## config.mk

```make
export PLATFORM = ihp-sg13g2
export DESIGN_NAME = clock_period_meter
export DESIGN_NICKNAME = d
export VERILOG_FILES = /design/src/rtl/clock_period_meter.sv
export SDC_FILE = /design/constraint.sdc
export NUM_CORES = 1
export LEC_CHECK = 0
export ABC_CLOCK_PERIOD_IN_PS = 2130
export BUFFER_PORTS_ARGS = -buffer_cell sg13g2_buf_4
export CORE_MARGIN = 35
export CORE_UTILIZATION = 30
export DETAILED_ROUTE_END_ITERATION = 12
export PLACE_DENSITY_LB_ADDON = 0.05
export SLEW_MARGIN = 20
export SYNTH_ARGS = -nofsm -noshare
export SYNTH_HDL_FRONTEND = slang
export SYNTH_SLANG_ARGS = --single-unit
export TNS_END_PERCENT = 10
```

## constraint.sdc

```tcl
create_clock -name clk -period 2.13 [get_ports clk]
set_clock_uncertainty 0.2 [all_clocks]
set_input_delay 0.3195 -clock clk [delete_from_list [all_inputs] [get_ports clk]]
set_output_delay 0.3195 -clock clk [all_outputs]
set_load 0.02 [all_outputs]
```

## src/rtl/clock_period_meter.sv

```systemverilog
`default_nettype none
//==============================================================================
// Module      : clock_period_meter
// Description : Measures the period and high time of a slow, asynchronous
//               clock-like input (sig_in) as counts of the system clock.
//               A measurement is produced on every detected rising edge of
//               sig_in after the first one. The block also provides a lock
//               flag for a stable period and a timeout flag when the input
//               stops toggling.
// Ports       : clk       - system clock, rising edge
//               rst       - synchronous active-high reset
//               sig_in    - signal under measurement (asynchronous to clk)
//               period    - clk cycles between the last two rising edges
//               high_time - clk cycles sig_in was sampled high in that period
//               valid     - one-cycle strobe, period/high_time updated
//               locked    - two consecutive measured periods were equal
//               timeout   - no rising edge for 2^WIDTH-1 cycles
// Revision    : 1.0 - initial release
//==============================================================================
module clock_period_meter #(
   parameter int WIDTH = 16
) (
   input  logic             clk,
   input  logic             rst,
   input  logic             sig_in,
   output logic [WIDTH-1:0] period,
   output logic [WIDTH-1:0] high_time,
   output logic             valid,
   output logic             locked,
   output logic             timeout
);

   localparam logic [WIDTH-1:0] CNT_MAX = {WIDTH{1'b1}};
   localparam logic [WIDTH-1:0] CNT_ONE = {{(WIDTH-1){1'b0}}, 1'b1};

   typedef enum logic [1:0] {
      ST_IDLE    = 2'd0,
      ST_MEASURE = 2'd1,
      ST_LOCKED  = 2'd2
   } state_t;

   state_t           state_q, state_d;
   logic             s1_q, s1_d;
   logic             s2_q, s2_d;
   logic             s3_q, s3_d;
   logic [WIDTH-1:0] cnt_q, cnt_d;
   logic [WIDTH-1:0] hcnt_q, hcnt_d;
   logic [WIDTH-1:0] period_q, period_d;
   logic [WIDTH-1:0] high_time_q, high_time_d;
   logic             valid_q, valid_d;
   logic             locked_q, locked_d;
   logic             timeout_q, timeout_d;
   // Set once a measurement has been reported since the last IDLE; a lock
   // decision needs a previous period to compare against.
   logic             have_q, have_d;

   logic             edge_w;
   logic             cnt_sat_w;

   always_ff @(posedge clk) begin
      if (rst) begin
         state_q     <= ST_IDLE;
         s1_q        <= 1'b0;
         s2_q        <= 1'b0;
         s3_q        <= 1'b0;
         cnt_q       <= '0;
         hcnt_q      <= '0;
         period_q    <= '0;
         high_time_q <= '0;
         valid_q     <= 1'b0;
         locked_q    <= 1'b0;
         timeout_q   <= 1'b0;
         have_q      <= 1'b0;
      end else begin
         state_q     <= state_d;
         s1_q        <= s1_d;
         s2_q        <= s2_d;
         s3_q        <= s3_d;
         cnt_q       <= cnt_d;
         hcnt_q      <= hcnt_d;
         period_q    <= period_d;
         high_time_q <= high_time_d;
         valid_q     <= valid_d;
         locked_q    <= locked_d;
         timeout_q   <= timeout_d;
         have_q      <= have_d;
      end
   end

   always_comb begin
      state_d     = state_q;
      period_d    = period_q;
      high_time_d = high_time_q;
      valid_d     = 1'b0;
      locked_d    = locked_q;
      timeout_d   = timeout_q;
      have_d      = have_q;

      // Two-flop synchronizer plus one delay stage for edge detection.
      s1_d      = sig_in;
      s2_d      = s1_q;
      s3_d      = s2_q;
      edge_w    = s2_q & ~s3_q;
      cnt_sat_w = (cnt_q == CNT_MAX);

      // Both counters restart at 1 on the edge cycle: that cycle is the
      // first cycle of the new period and s2 is high in it.
      if (edge_w) begin
         cnt_d = CNT_ONE;
      end else if (!cnt_sat_w) begin
         cnt_d = cnt_q + CNT_ONE;
      end else begin
         cnt_d = cnt_q;
      end

      if (edge_w) begin
         hcnt_d = CNT_ONE;
      end else if (s2_q && (hcnt_q != CNT_MAX)) begin
         hcnt_d = hcnt_q + CNT_ONE;
      end else begin
         hcnt_d = hcnt_q;
      end

      case (state_q)
         ST_IDLE: begin
            if (edge_w) begin
               state_d   = ST_MEASURE;
               timeout_d = 1'b0;
            end
         end
         ST_MEASURE, ST_LOCKED: begin
            // A saturated count takes precedence over a coincident edge so
            // that a saturated value is never reported as a period.
            if (cnt_sat_w) begin
               state_d   = ST_IDLE;
               timeout_d = 1'b1;
               locked_d  = 1'b0;
               have_d    = 1'b0;
            end else if (edge_w) begin
               period_d    = cnt_q;
               high_time_d = hcnt_q;
               valid_d     = 1'b1;
               have_d      = 1'b1;
               if (state_q == ST_MEASURE) begin
                  if (have_q && (cnt_q == period_q)) begin
                     state_d  = ST_LOCKED;
                     locked_d = 1'b1;
                  end
               end else if (cnt_q != period_q) begin
                  state_d  = ST_MEASURE;
                  locked_d = 1'b0;
               end
            end
         end
         default: begin
            state_d  = ST_IDLE;
            locked_d = 1'b0;
            have_d   = 1'b0;
         end
      endcase
   end

   assign period    = period_q;
   assign high_time = high_time_q;
   assign valid     = valid_q;
   assign locked    = locked_q;
   assign timeout   = timeout_q;

endmodule
`default_nettype wire

```

## ihp-sg13g2_excerpts/config.mk

```make
# Excerpt of ihp-sg13g2/config.mk
# The design's config.mk overrides what is set with ?=.
export DONT_USE_CELLS += \
sg13g2_lgcp_1 \
sg13g2_sighold \
sg13g2_slgcp_1 \
sg13g2_dfrbp_2
export IO_PLACER_V ?= Metal2
export IO_PLACER_H ?= Metal3
export MIN_ROUTING_LAYER    ?= Metal2
export MAX_ROUTING_LAYER    ?= Metal5
```

## ihp-sg13g2_excerpts/tech.lef

```lef
# Excerpt of ihp-sg13g2/lef/sg13g2_tech.lef
LAYER Metal1
  TYPE ROUTING ;
  DIRECTION HORIZONTAL ;
  PITCH 0.42 ;
  WIDTH 0.16 ;
END Metal1
LAYER Metal2
  TYPE ROUTING ;
  DIRECTION VERTICAL ;
  PITCH 0.48 ;
  WIDTH 0.20 ;
END Metal2
LAYER Metal3
  TYPE ROUTING ;
  DIRECTION HORIZONTAL ;
  PITCH 0.42 ;
  WIDTH 0.20 ;
END Metal3
LAYER Metal4
  TYPE ROUTING ;
  DIRECTION VERTICAL ;
  PITCH 0.48 ;
  WIDTH 0.20 ;
END Metal4
LAYER Metal5
  TYPE ROUTING ;
  DIRECTION HORIZONTAL ;
  PITCH 0.42 ;
  WIDTH 0.20 ;
END Metal5
# Excerpt of ihp-sg13g2/lef/sg13g2_stdcell.lef
SITE CoreSite
  CLASS CORE ;
  SIZE 0.48 BY 3.78 ;
END CoreSite
```

## ihp-sg13g2_excerpts/setRC.tcl

```tcl
# Excerpt of ihp-sg13g2/setRC.tcl
# kohm/um and pF/um, for estimates until the routed wires are extracted.
set_layer_rc -layer Metal2 -resistance 2.53519E-03 -capacitance 1.69121E-04
set_layer_rc -layer Metal3 -resistance 1.54329E-03 -capacitance 1.82832E-04
set_layer_rc -layer Metal4 -resistance 6.31424E-04 -capacitance 1.66454E-04
set_layer_rc -layer Metal5 -resistance 6.84051E-04 -capacitance 8.57431E-05
set_wire_rc -signal -resistance 2.07259E-03 -capacitance 1.73072E-04
set_wire_rc -clock -resistance 2.48603E-03 -capacitance 1.44812E-04
```

## ihp-sg13g2_excerpts/cells.lib

```liberty
/* An excerpt, not the whole library; the values are those that the flow read. Cells: for some kinds
   of gate, the type with the most total area after synthesis of the first run. Some cells of the
   worst setup path after layout of the first run are included. Some of that path's arcs have their
   delay table, in full. The other tables are samples, cut to their first index points. Other cells,
   attributes and tables are omitted. */
/* ihp-sg13g2/lib/sg13g2_stdcell_typ_1p20V_25C.lib */
library (sg13g2_stdcell_typ_1p20V_25C) {
  delay_model : table_lookup;
  capacitive_load_unit (1,pf);
  leakage_power_unit : "1pW";
  time_unit : "1ns";
  voltage_unit : "1V";
  nom_temperature : 25;
  nom_voltage : 1.2;
  operating_conditions (sg13g2_stdcell_typ_1p20V_25C) {
    process : 1;
    temperature : 25;
    voltage : 1.2;
  }
  lu_table_template (TIMING_DELAY_7x7ds1) {
    variable_1 : input_net_transition;
    variable_2 : total_output_net_capacitance;
  }
  power_lut_template (passive_POWER_7x1ds1) {
    variable_1 : input_transition_time;
  }
  cell (sg13g2_a21oi_1) {
    area : 9.072;
    cell_leakage_power : 114.477;
    pin (Y) {
      direction : "output";
      function : "!((A1*A2)+B1)";
    }
    pin (A1) {
      direction : "input";
      capacitance : 0.00301392;
    }
    pin (A2) {
      direction : "input";
      capacitance : 0.00304949;
    }
    pin (B1) {
      direction : "input";
      capacitance : 0.00287829;
    }
  }
  cell (sg13g2_buf_1) {
    area : 7.2576;
    pin (X) {
      direction : "output";
      function : "A";
      timing () {
        related_pin : "A";
        timing_sense : positive_unate;
        timing_type : combinational;
        cell_rise (TIMING_DELAY_7x7ds1) {
          index_1 ("0.0186, 0.0966, 0.174, 0.3294, 0.6408, 1.263, 2.5074");
          index_2 ("0.001, 0.0234, 0.039, 0.0648, 0.108, 0.18, 0.3");
          values ( \
            "0.0497009, 0.115315, 0.158891, 0.230819, 0.350969, 0.551218, 0.884669", \
            "0.0829743, 0.149228, 0.192875, 0.26469, 0.385024, 0.585176, 0.91895", \
            "0.103788, 0.170779, 0.214343, 0.286279, 0.406452, 0.606907, 0.940268", \
            "0.132908, 0.202704, 0.246186, 0.317797, 0.437829, 0.63809, 0.971759", \
            "0.172056, 0.249008, 0.292117, 0.363637, 0.483223, 0.683356, 1.01661", \
            "0.224761, 0.315172, 0.358203, 0.429152, 0.5489, 0.747993, 1.08054", \
            "0.295565, 0.406667, 0.45348, 0.525325, 0.64542, 0.845755, 1.1786" \
          );
        }
      }
    }
    pin (A) {
      direction : "input";
      capacitance : 0.00226339;
    }
  }
  cell (sg13g2_dfrbpq_1) {
    area : 48.9888;
    cell_leakage_power : 510.516;
    pin (Q) {
      direction : "output";
      function : "IQ";
    }
    pin (CLK) {
      direction : "input";
      capacitance : 0.00276968;
      internal_power () {
        rise_power (passive_POWER_7x1ds1) {
          index_1 ("0.0186, 0.0966");
          values ( \
            "0.0110468, 0.0106605" \
          );
        }
      }
    }
    pin (D) {
      direction : "input";
      capacitance : 0.00141962;
    }
    pin (RESET_B) {
      direction : "input";
      capacitance : 0.00508666;
    }
    ff (IQ,IQN) {
      clear : "RESET_B'";
      clocked_on : "CLK";
      next_state : "D";
    }
  }
  cell (sg13g2_nand2_1) {
    area : 7.2576;
    cell_leakage_power : 81.2456;
    pin (Y) {
      direction : "output";
      function : "!(A*B)";
    }
    pin (A) {
      direction : "input";
      capacitance : 0.00288593;
    }
    pin (B) {
      direction : "input";
      capacitance : 0.00297812;
    }
  }
  cell (sg13g2_or4_1) {
    area : 14.5152;
    pin (X) {
      direction : "output";
      function : "(A+B+C+D)";
      timing () {
        related_pin : "B";
        timing_sense : positive_unate;
        timing_type : combinational;
        cell_fall (TIMING_DELAY_7x7ds1) {
          index_1 ("0.0186, 0.0966, 0.174, 0.3294, 0.6408, 1.263, 2.5074");
          index_2 ("0.001, 0.0234, 0.039, 0.0648, 0.108, 0.18, 0.3");
          values ( \
            "0.181325, 0.268258, 0.309495, 0.371542, 0.469797, 0.630878, 0.897487", \
            "0.207851, 0.294941, 0.336359, 0.39829, 0.496781, 0.65741, 0.924235", \
            "0.227657, 0.315357, 0.35701, 0.419156, 0.517663, 0.678368, 0.945088", \
            "0.258387, 0.349032, 0.391333, 0.45422, 0.553224, 0.714335, 0.981001", \
            "0.302247, 0.398725, 0.442148, 0.507058, 0.606433, 0.768389, 1.03559", \
            "0.357029, 0.466293, 0.512459, 0.57855, 0.680087, 0.842298, 1.10993", \
            "0.432133, 0.563084, 0.615348, 0.686853, 0.790873, 0.955316, 1.22272" \
          );
        }
      }
    }
    pin (A) {
      direction : "input";
      capacitance : 0.00258785;
    }
    pin (B) {
      direction : "input";
      capacitance : 0.00249715;
    }
    pin (C) {
      direction : "input";
      capacitance : 0.00246439;
    }
    pin (D) {
      direction : "input";
      capacitance : 0.00238229;
    }
  }
  cell (sg13g2_xnor2_1) {
    area : 14.5152;
    cell_leakage_power : 194.767;
    pin (Y) {
      direction : "output";
      function : "!(A^B)";
    }
    pin (A) {
      direction : "input";
      capacitance : 0.00562179;
    }
    pin (B) {
      direction : "input";
      capacitance : 0.00508831;
    }
  }
}
```

After elaboration in Yosys (flattened, before gate mapping)
Index checks and enable logic that the tools add are counted.
{ "totals": {"inputBits": 3, "regBits": 73, "out_inout_bits": 35, "word_cells": 70} }
{ "op_classes": {"reduce_logical": 13, "addsub": 2, "bitwise_logic": 5, "eq_ne": 12, "n_mux": 24} }
{ "op_table": {"columns": ["op", "count"], "rows": [
  ["$add 16x1->16 const B", 2],
  ["$eq 16x16->1", 1],
  ["$eq 16x16->1 const B", 1],
  ["$ne 16x16->1", 1],
  ["$ne 16x16->1 const B", 1],
  ["$mux 1", 14],
  ["$mux 2", 6],
  ["$ne 4x4->1 const B", 2],
  ["$reduce_and 4->1", 2],
  ["$ne 2x2->1 const B", 3],
  ["$pmux 1 s2", 3],
  ["$reduce_and 3->1", 2],
  ["$not 1->1", 4],
  ["$pmux 2 s2", 1],
  ["$reduce_bool 2->1", 2],
  ["$reduce_or 2->1", 2],
  ["$ne 3x3->1 const B", 1],
  ["$reduce_or 3->1", 1],
  ["$eq 2x1->1 const B", 1],
  ["$eq 2x2->1 const B", 1],
  ["$logic_and 1x1->1", 2],
  ["$logic_not 2->1", 1],
  ["$reduce_and 2->1", 1],
  ["$and 1x1->1", 1]
]} }

Longest topological paths before layout
Gate-level depths: netlist of the first run.
{ "logic_depth": {"word_depth": 7, "depth_mapped": 8, "mapped_depth_nobuf": 5} }

Worst setup path after synthesis of the first run
No wires, ideal clock.
{ "synth_path": {"path_kind": "register to register", "startpoint": "reg cnt_q[3]", "endpoint": "reg period_q[12] (netlist: period[12])", "setup_time_ns": 0.126, "required_time_ns": 1.804, "n_path_buf": 3, "stages_incl_launch_ff": 9, "synth_period_minus_slack_ns": 1.520, "arrival_ns": 1.193, "slack_ns": 0.610, "path_cell_list": "dfrbpq_1 nand3_1 or4_1 buf_2 o21ai_1 buf_2 buf_8 nand2_1 a21oi_1"} }
{ "synth_between": {"elab_chain_cells": 3} }
{ "synth_lines": {"columns": ["item", "line", "source"], "rows": [
  ["start, declared", "46", "logic [WIDTH-1:0] cnt_q, cnt_d;"],
  ["start signal, assigned", "79", "cnt_q <= cnt_d;"],
  ["$eq 16x16->1", "104", "cnt_sat_w = (cnt_q == CNT_MAX);"],
  ["$not 1->1 (no line)", null, null],
  ["$reduce_and 3->1 (no line)", null, null],
  ["end signal, assigned", "81", "period_q <= period_d;"],
  ["end, declared", "48", "logic [WIDTH-1:0] period_q, period_d;"]
]} }
No other way between the ends.
A chain may end at the register's enable or synchronous reset.

Worst setup path after layout of the first run
{ "layout_path": {"startpoint": "reg cnt_q[6]", "endpoint": "reg high_time_q[5] (netlist: high_time[5])"} }
{ "layout_between": {"elab_chain_cells": 3} }
{ "layout_lines": {"columns": ["item", "line", "source"], "rows": [
  ["$eq 16x16->1", "104", null],
  ["$not 1->1 (no line)", null, null],
  ["$reduce_and 3->1 (no line)", null, null],
  ["end signal, assigned", "82", "high_time_q <= high_time_d;"],
  ["end, declared", "49", "logic [WIDTH-1:0] high_time_q, high_time_d;"]
]} }
No other way between the ends.

Use of the excerpt's cells after synthesis of the first run
{ "synth_cells_by_type": {"columns": ["cell", "count", "area_um2"], "rows": [
  ["dfrbpq_1", 73, 3576.2],
  ["nand2_1", 76, 551.6],
  ["xnor2_1", 34, 493.5],
  ["a21oi_1", 45, 408.2],
  ["buf_1", 17, 123.4],
  ["or4_1", 1, 14.5],
  ["types not in the excerpt (25)", 141, 1384.4],
  ["all cells", 387, 6551.8]
]} }

Cell delays on the worst setup path of the routed design of the first run
Extracted parasitics: loads include the wires, and delays are computed at the effective capacitance, not at the whole load.
{ "layout_launch": {"path_kind": "register to register", "launch_clk_at_ns": 0.2987} }
{ "layout_arcs": {"columns": ["cell", "arc", "edges", "input_wire_delay_ns", "in_slew_ns", "fanout", "load_cap_pF", "cell_delay_ns"], "rows": [
  ["dfrbpq_1", "CLK to Q", "rise to rise", 0.0000, 0.0274, 6, 0.0306, 0.2454],
  ["nand3_1", "A to Y", "rise to fall", 0.0006, 0.1296, 4, 0.0202, 0.2093],
  ["or4_1", "B to X", "fall to fall", 0.0003, 0.1956, 6, 0.0249, 0.3239],
  ["o21ai_1", "A2 to Y", "fall to rise", 0.0003, 0.1096, 3, 0.0119, 0.1721],
  ["buf_2", "A to X", "rise to rise", 0.0001, 0.1707, 7, 0.0380, 0.1746],
  ["buf_1", "A to X", "rise to rise", 0.0014, 0.0891, 8, 0.0381, 0.1867],
  ["nand2_1", "B to Y", "rise to fall", 0.0006, 0.1606, 1, 0.0044, 0.0896],
  ["a21oi_1", "A2 to Y", "fall to rise", 0.0000, 0.0524, 1, 0.0036, 0.0829]
]} }
{ "layout_path_end": {"arrival_ns": 1.7867, "required_time_ns": 2.0918, "slack_ns": 0.3050} }

==> results.md, run 1 <==
* Slew Viols, Final at 0
* Worst-margin pin slew at between 300 and 400 ps
* Post-synthesis simple-gate area fraction at 0.233
* Setup TNS at 0 ps
* Tapcell Cnt at 0
* Placed Area at 7650 um^2
* Gp weighted congestion at between 0.4 and 0.5
* Fin area at 8470 um^2
* Post-DP HPWL at between 9000 and 10,000 um
* Initial antenna violation count at 0
* Largest net degree at the start of global routing at 17
* Largest family of logic cells by synthesized area: simple AND/OR/NAND/NOR gates
* Critical Path AT at approximately 1800 ps
* Worst skew pair latency at about 300 ps
* Rows at 38
* Synth area leaders: dfrbpq_1 55%, nand2_1 8.4%, xnor2_1 7.5%, a21oi_1 6.2%, nor2_1 3.7%
* Vias per cell at approximately 5.3
* Vias in the first global route at slightly below 3,000
* Placed insts at between 500 and 600
* Max Cap Violations at 0
* Status: finished, violations left
* Leak Pwr at 832 nW
* Max incr delay on CP at 320 ps
* Area growth, synth to finish at 29.2%
* Final Cycle Share at 0.857
* DRT Pass-1 Iters at 4
* H-Tree Level Count at 4
* Mux cell area share after synthesis at 0.00277
* # IOs at 38
* Pwr Density at roughly 420 nW/um^2
* Worst path slowest cell: or4_1
* CORE AREA at between 20,000 and 25,000 um^2
* Synth cell count leaders: 76 x nand2_1, 73 x dfrbpq_1, 45 x a21oi_1, 34 x xnor2_1, 33 x nor2_1
* Synth cell types at 31
* Die X at around 220 um
* Synth warn at 1
* HP Class: register to register
* CTS tree: done
* Final Hold Violating Endpoints at 0
* Worst Setup Path Type: register to register
* ANT cells at 0
* Most frequent cell after synthesis: nand2_1
* Post-Syn Area at around 6600 um^2
* Gr usage total at 0.0370
* Sequential cell area at 3580 um^2
* Max-fanout violation count at 1
* Compound-gate portion of the synthesized area at 0.0972
* Final WL at between 10,000 and 15,000 um
* PortBufs at 37
* Setup crit end kind: register
* Clock sink count at between 70 and 80
* First-pass GRT wire length at a little under 20,000 um
* Crit Path Max Fanout at 8
* # setup viols final at 0
* Routed len/inst at between 20 and 25 um
* Share of the synthesized area in the top cell type at 0.546
* Seq/Total Area, Yosys at 0.546
* Post-synthesis xor/xnor area fraction at 0.0798
* VDD IR max at 0.00506 V
* Die area at around 47,000 um^2
* Iter 0 DRT Violations at 99
* ANT nets after route at 0
* Fraction of layout cells with a size suffix above 1 at 0.120
* Fillers at ~1,300
* Drt drc at 0
* Number of synthesized register bits at 73
* Unrepaired setup endpoints after global routing: no
* DR vias at about 2,800
* Clock Root Buffer: buf_8
* Worst path cell trace: nand3_1, or4_1, o21ai_1, buf_2, buf_1, nand2_1, a21oi_1
* Remaining global-route overflow at 0
* Buffers plus inverters on the worst setup path at 2
* Tmin final at 1820 ps
* Final Non-Filler Cells at between 500 and 600
* Cell count after synthesis at between 300 and 400
* Final core occ at 0.400
* CTS clk-pin slew, worst paths at approximately 30 ps
* Max Clk Rate at ~550 MHz
* Hold WS at 53.7 ps
* Syn_area_per_cell at ~17 um^2
* Final nets at 530
* WP data required at approximately 2100 ps
* Total CTS buffers at 17
* CP top delay family: simple AND/OR/NAND/NOR gates
* Failing checks: max-fanout violations
* Area of the multi-input gates at 2710 um^2
* Initial Util at 0.310
* Die extent in y at ~220 um
* Area leader, netlist: dfrbpq_1
* Slew headroom at 0.843
* Main synth FF type: dfrbpq_1
* Max clock buf depth at 2
* Critical path launch point type: register
final timing paths:
check            from      endpoint  slack, ps  depth (start not counted)
max          cnt_q[6]  high_time[5]        310                          7
min              s1_q          s2_q         50                          1
max reg2reg  cnt_q[6]  high_time[5]        310                          7
min reg2reg      s1_q          s2_q         50                          1
cell type report:
type / count / share of cell area
Sequential cell: 73 / 0.422
Multi-Input combinational cell: 282 / 0.320
Timing Repair Buffer: 71 / 0.0966
Clock buffer: 17 / 0.0885
Tie cell: 73 / 0.0626
Inverter: 9 / 0.00579
Clock inverter: 7 / 0.00450
registers in the layout (all words and copies together), names as in the netlist:
name       flops
period        16
s2_q           1
state_q        2
cnt_q         16
hcnt_q        16
s1_q           1
have_q         1
timeout        1
high_time     16
valid          1
s3_q           1
locked         1
power breakdown:
group / total (mW) / internal, mW / switching [mW]
combinational: 0.0714 / 0.0217 / 0.0497
clock: 1.61 / 1.13 / 0.476
sequential: 1.87 / 1.87 / 0.00738
cell families after synthesis:
family / Yosys count
multiplexers: 1
flip-flops: 73
XOR/XNOR: 36
AND/OR/NAND/NOR: 180
other: 1
buffers and inverters: 31
AO/OA/AOI/OAI: 65
stage by stage:
step	total power, mW	setup slack, ps
2_1_floorplan	1.94	610
3_3_place_gp	1.96	384
3_5_place_dp	1.96	298
4_1_cts	3.60	258
5_1_grt	3.66	104
6_report	3.55	305
layout by cell type, fill, tap and decap left out, drive strengths merged, types with 11 or more instances in the layout:
cell,netlist,layout
o21ai,11,11
dfrbpq,73,73
a21oi,49,49
nor2,33,33
nand2,76,76
nor4,14,14
nand3,13,13
inv,9,16
xnor2,34,34
tiehi,1,73
buf,22,86
timing repair:
item,CTS,global route
hold buffers,2,0
setup endpoints to repair,0,0
gates resized for setup,0,0
setup buffers,0,0
hold endpoints to repair,4,0
layer usage:
metal,vias to the layer above,part of all wire,wire length [um],track usage
Metal5,-,0,0,0
Metal4,0,0.0092,116,0
Metal3,18,0.44,5540,0.0613
Metal2,1237,0.55,6930,0.0890
Metal1,1573,-,-,-
Note: power is estimated with default switching activity, not from simulation.
==> run 2: changes to the inputs <==
Settings changed: ABC_AREA set to 1.
==> run 2 against run 1 <==
- the run still ends with max-fanout violations unresolved
- worst setup slack better by 60 ps
- flip-flop and latch count unchanged
- critical path depth up 3
- critical endpoint is now high_time[0]
- register-to-register slack better by 60 ps
- design area down 1.9%
- critical path type unchanged
- cell count up 4.5%
==> results.md, run 2 <==
* Share of the synthesized area in the top cell type at 0.547
* Vias in the first global route at 2,913
* Setup crit start: cnt_q[6]
* Die X at 218 um
* Max clock buf depth at 2
* First-pass GRT wire length at between 15,000 and 20,000 um
* ANT cells at 0
* Initial Util at 0.309
* # IOs at 38
* PortBufs at 37
* Worst Setup Path Type: register to register
* Final Hold Violating Endpoints at 0
* Routed len/inst at around 22 um
* Final WL at between 10,000 and 15,000 um
* Tmin final at ~1800 ps
* Syn_area_per_cell at about 16 um^2
* Critical Path AT at 1730 ps
* Status: finished, violations left
* Synth cell types at 28
* Largest net degree at the start of global routing at 17
* Clock sink count at 73
* Highest metal used: Metal4
* DRT Pass-1 Iters at 4
* Synth warn at 1
* Die area at roughly 47,000 um^2
* Cell-internal power at roughly 3.3 mW
* Sw Ratio at 0.189
* Failing checks: max-fanout violations
* Post-CTS sizing at 0
* Vias per cell at approximately 5.0
* Leak Pwr at 838 nW
* Remaining global-route overflow at 0
* Metal3 wire len at ~5100 um
* Fin area at between 8000 and 9000 um^2
* Cell count after synthesis at ~410
* Worst skew pair latency at roughly 290 ps
* Slew headroom at 0.898
* Area leader, netlist: dfrbpq_1
* Post-DP HPWL at roughly 9500 um
* Placed Area at roughly 7500 um^2
* Final Cycle Share at 0.829
* Metal2 wire length at just under 7000 um
* Initial antenna violation count at 0
* Worst-margin pin slew at 256 ps
* Max Cap Violations at 0
* Post-Place Worst Slack at 341 ps
* Post CTS Setup Buffer Count at 0
* Tapcell Cnt at 0
* Psw at 763 uW
* Synth area leaders: dfrbpq_1 55%, a21oi_1 6.8%, nor2_1 5.4%, o21ai_1 5.3%, inv_1 5.2%
* DR vias at 2,790
* Fraction of layout cells with a size suffix above 1 at 0.119
* WP data required at around 2100 ps
* Metal4 routed WL at roughly 91 um
* Register share of total power at 0.501
* ANT nets after route at 0
* Number of synthesized register bits at 73
* CTS tree: done
* Iter 0 DRT Violations at between 80 and 90
* Clock Root Buffer: buf_8
* H-Tree Level Count at 4
* Synth cell count leaders: 73 x dfrbpq_1, 62 x inv_1, 49 x a21oi_1, 49 x nor2_1, 40 x nand2_1
* Max Clk Rate at roughly 570 MHz
* Gr usage total at 0.0353
* Total CTS buffers at 17
* Area growth, synth to finish at 27.0%
* # setup viols final at 0
* Hold Buf Count CTS at 1
* Critical path launch point type: register
* Main synth FF type: dfrbpq_1
* Slew Viols, Final at 0
* Max-fanout violation count at 1
* Drt drc at 0
* Post-Syn Area at approximately 6500 um^2
* Rows at 38
* Hold_sp: s1_q
* Final nets at between 500 and 600
* Unrepaired setup endpoints after global routing: no
* Setup TNS at 0 ps
* CTS clk-pin slew, worst paths at roughly 30 ps
* Final setup margin at around 360 ps
* Crit Path Max Fanout at 8
* Gp weighted congestion at 0.497
* VDD IR max at 0.0141 V
* Seq/Total Area, Yosys at 0.547
* HP Class: register to register
* Setup crit end kind: register
* Pwr Density at 486 nW/um^2
* Reg2Reg Setup Slack at 360 ps
* Final core occ at 0.393
* Leading cell types in the layout, fill and taps excluded: 73 x dfrbpq_1, 73 x tiehi, 69 x inv_1
* RR Startpoint: cnt_q[6]
* Clk pwr share at 0.398
* Die extent in y at around 220 um
* CORE AREA at roughly 21,000 um^2
* Most frequent cell after synthesis: dfrbpq_1
* Comb power frac at 0.101
-- run 2: cells by family (layout without fill, tap and decap cells) --
| group | Yosys count | count (layout) | share of synthesized area |
|---|---|---|---|
| xor+xnor | 16 | 16 | 0.0355 |
| buf+inv | 80 | 150 | 0.0949 |
| compound gates | 89 | 89 | 0.125 |
| other cells | 1 | 73 | 0.00111 |
| flops | 73 | 73 | 0.547 |
| simple gates | 155 | 155 | 0.197 |
-- run 2: area by class of cell --
| type | count | area [um^2] |
|---|---|---|
| Clock buffer | 17 | 749 |
| Clock inverter | 7 | 38.1 |
| Fill cell | 1377 | 12900 |
| Inverter | 63 | 345 |
| Multi-Input combinational cell | 260 | 2340 |
| Sequential cell | 73 | 3580 |
| Tie cell | 73 | 530 |
| Timing Repair Buffer | 63 | 735 |
-- run 2: final timing paths --
check	to	cells past startpoint
setup / recovery	high_time[0]	10
hold reg to reg	s2_q	1
setup reg to reg	high_time[0]	10
hold / removal	s2_q	1
-- run 2: power groups by stage --
| stage | Sequential (mW) | Clock [mW] | Combinational [mW] |
|---|---|---|---|
| floorplan | 2.06 | 0 | 0.267 |
| global placement | 2.04 | 0 | 0.418 |
| detailed placement | 2.04 | 0 | 0.416 |
| CTS | 2.03 | 1.65 | 0.419 |
| global route | 2.03 | 1.70 | 0.467 |
| finish | 2.02 | 1.61 | 0.407 |
-- run 2: critical path: stages, from the launching register on --
cell and delay (ps):
dfrbpq_1 220, nand3_1 100, nor2_1 90, nand2_2 70, nor3_2 90, nand3_1 190, nand3_1 90, buf_1 200
buf_1 210, o21ai_1 80, a21oi_1 80
-- run 2: layer usage --
layer,global-route usage,vias to the layer above
Metal3,0.0582,26
Metal4,0,0
Metal1,-,1594
Metal5,0,-
Metal2,0.0854,1170
-- run 2: stage by stage --
| step | cells | power [mW] | hold slack [ps] |
|---|---|---|---|
| 2_1_floorplan | 486 | 2.33 | 46.4 |
| 3_3_place_gp | 531 | 2.46 | 55.8 |
| 3_5_place_dp | 531 | 2.46 | 53.5 |
| 4_1_cts | 556 | 4.09 | 61.1 |
| 5_1_grt | 556 | 4.20 | 73.3 |
| 6_report | 556 | 4.04 | 59.6 |
==> run 3: changes to the inputs <==
Settings changed: ABC_AREA 1 to 0, ABC_CLOCK_PERIOD_IN_PS 2130 to 1500.
Clock period 2.13 ns to 1.5 ns, I/O delays scaled along.
==> run 3 against run 2 <==
- the flow still finishes with violations (max-fanout violations)
- worst hold slack is essentially flat
- flip-flop and latch count is the same
- design area grew 10%
- die area grew 0.11%
- combinational power shrank 71%
- sequential share of layout area shrank 3.8 points
- clock power grew 42%
- register-to-register slack lost 330 ps
- via count grew 7.5%
- sequential power grew 32%
- critical endpoint is now high_time[12]
- highest routed layer unchanged
==> results.md, run 3 (synthesis results as in run 1) <==
* Status: finished, violations left
* Failing checks: max-fanout violations
* Metal2 wire length at approximately 7400 um
* Pwr Density at around 550 nW/um^2
* Initial antenna violation count at 0
* Worst r2r path cells at 7
* Clock sink count at 73
* Hold Path Stages at 1
* Worst Setup Path Type: register to register
* CTS tree: done
* Max Cap Violations at 0
* Reg2Reg Setup Slack at between 30 and 40 ps
* Max clock buf depth at 2
* VDD IR max at 0.0118 V
* Sequential cell area at about 3600 um^2
* First-pass GRT wire length at a little over 20,000 um
* PortBufs at 37
* Hold Path End: s2_q
* Fraction of layout cells with a size suffix above 1 at 0.207
* RR Startpoint: cnt_q[9]
* Gp weighted congestion at a little under 0.5
* Final nets at 578
* Final Hold Violating Endpoints at 0
* Slew Viols, Final at 0
* Final Power at around 5.1 mW
* Hold_sp: s1_q
* Area growth, synth to finish at 39.6%
* Slew headroom at 0.909
* Total CTS buffers at 17
* Max incr delay on CP at 250 ps
* Setup crit end kind: register
* Die X at around 220 um
* Post-Place Worst Slack at -102 ps
* Remaining global-route overflow at 0
* Die area at ~47,000 um^2
* Critical path launch point type: register
* Final WL at about 13,000 um
* Vias per cell at between 5 and 6
* Iter 0 DRT Violations at roughly 110
* Post-DP HPWL at roughly 10,000 um
* H-Tree Level Count at 4
* Clock Root Buffer: buf_8
* Unrepaired setup endpoints after global routing: yes
* Rows at 38
* Placed insts at ~540
* Leading cell types in the layout, fill and taps excluded: 73 x tiehi, 66 x nand2_1, 66 x dfrbpq_1
* WP data required at 1470 ps
* Leak Pwr at about 800 nW
* HP Class: register to register
* Drt drc at 0
* Final Cycle Share at 0.977
* Worst path cell trace: nand4_1, or4_1, o21ai_1, buf_8, buf_8, nand2_1, a21oi_2
* Gr usage total at 0.0379
* Metal4 routed WL at 113 um
* Reg-to-reg endpoint: high_time[12]
* Tapcell Cnt at 0
* Metal3 wire len at roughly 5600 um
* ANT cells at 0
* Cell mode on critical path: buf_8
* DR vias at approximately 3,000
* Setup TNS at 0 ps
* Tmin final at around 1500 ps
* Crit Path Max Fanout at 7
* ANT nets after route at 0
* CORE AREA at between 20,000 and 25,000 um^2
* Commonest non-fill, non-tap cell in the layout: tiehi
* DRT Pass-1 Iters at 4
* Max-fanout violation count at 1
* Final setup margin at between 30 and 40 ps
* Max Clk Rate at ~680 MHz
* # setup viols final at 0
* CTS clk-pin slew, worst paths at around 30 ps
* # IOs at 38
* Final Non-Filler Cells at 580
* Worst path slowest cell: or4_1
* Area of the multi-input gates at 2810 um^2
* Critical Path AT at about 1400 ps
* Initial Util at 0.310
* Vias in the first global route at 3,163
* Die extent in y at ~220 um
* Worst-margin pin slew at ~230 ps
* Fillers at around 1,300
* Routed len/inst at around 23 um
* Worst skew pair latency at approximately 300 ps
* Largest net degree at the start of global routing at 17
run 3: changes by cell type in the layout (fill, tap and decap cells not counted), sizes merged, moves of 4 or more:
cell	before	now
inv	70	16
nor2b	12	8
o21ai	38	11
nand4	0	8
nor3	20	8
nand3	21	13
nand2	44	76
buf	79	134
xnor2	2	34
xor2	14	2
nor4	1	14
nor2	51	33
run 3: worst max-delay path by stage:
| stage | startpoint | to |
|---|---|---|
| floorplan | cnt_q[3] | period[12] |
| global placement | cnt_q[4] | state_q[1] |
| detailed placement | period[4] | state_q[1] |
| CTS | cnt_q[8] | state_q[1] |
| global route | cnt_q[11] | state_q[1] |
| finish | cnt_q[9] | high_time[12] |
run 3: report_power, final:
| group | switching (mW) | internal (mW) | total, mW |
|---|---|---|---|
| sequential | 0.00854 | 2.65 | 2.66 |
| combinational | 0.0774 | 0.0419 | 0.119 |
| clock | 0.681 | 1.61 | 2.29 |
run 3: routing by layer:
layer   GRT usage  vias up  part of all wire
Metal5          0        -                 0
Metal4          0        0            0.0086
Metal3     0.0611       23              0.43
Metal2     0.0935     1301              0.57
Metal1          -     1675                 -
run 3: timing repair:
item                                    in CTS  in global routing
hold buffers                                 2                  0
endpoints found under the setup margin      26                 45
endpoints found under the hold margin        2                  0
setup buffers                                2                 11
resized for setup                            8                 48
pin swaps                                    7                 26
run 3: layout make-up:
cell class	instances	share of cell area
clock buffer	17	0.0819
tie	73	0.0579
multi-input combinational	282	0.308
clock inverter	7	0.00417
inverter	9	0.00536
sequential	73	0.392
timing repair buffer	119	0.151
run 3: worst max-delay path, delay by kind of cell (launching register included):
family	cells	cell delay, ps
buffers and inverters	2	230
AO/OA/AOI/OAI	2	240
flip-flops	1	200
AND/OR/NAND/NOR	3	460
run 3: stage by stage:
step	hold slack (ps)	cell area (um^2)	util
floorplan	46.4	7070	-
global placement	56.2	7960	0.376
detailed placement	53.3	7960	0.376
CTS	60.0	8830	0.417
global route	68.6	9150	0.432
finish	59.3	9150	0.432
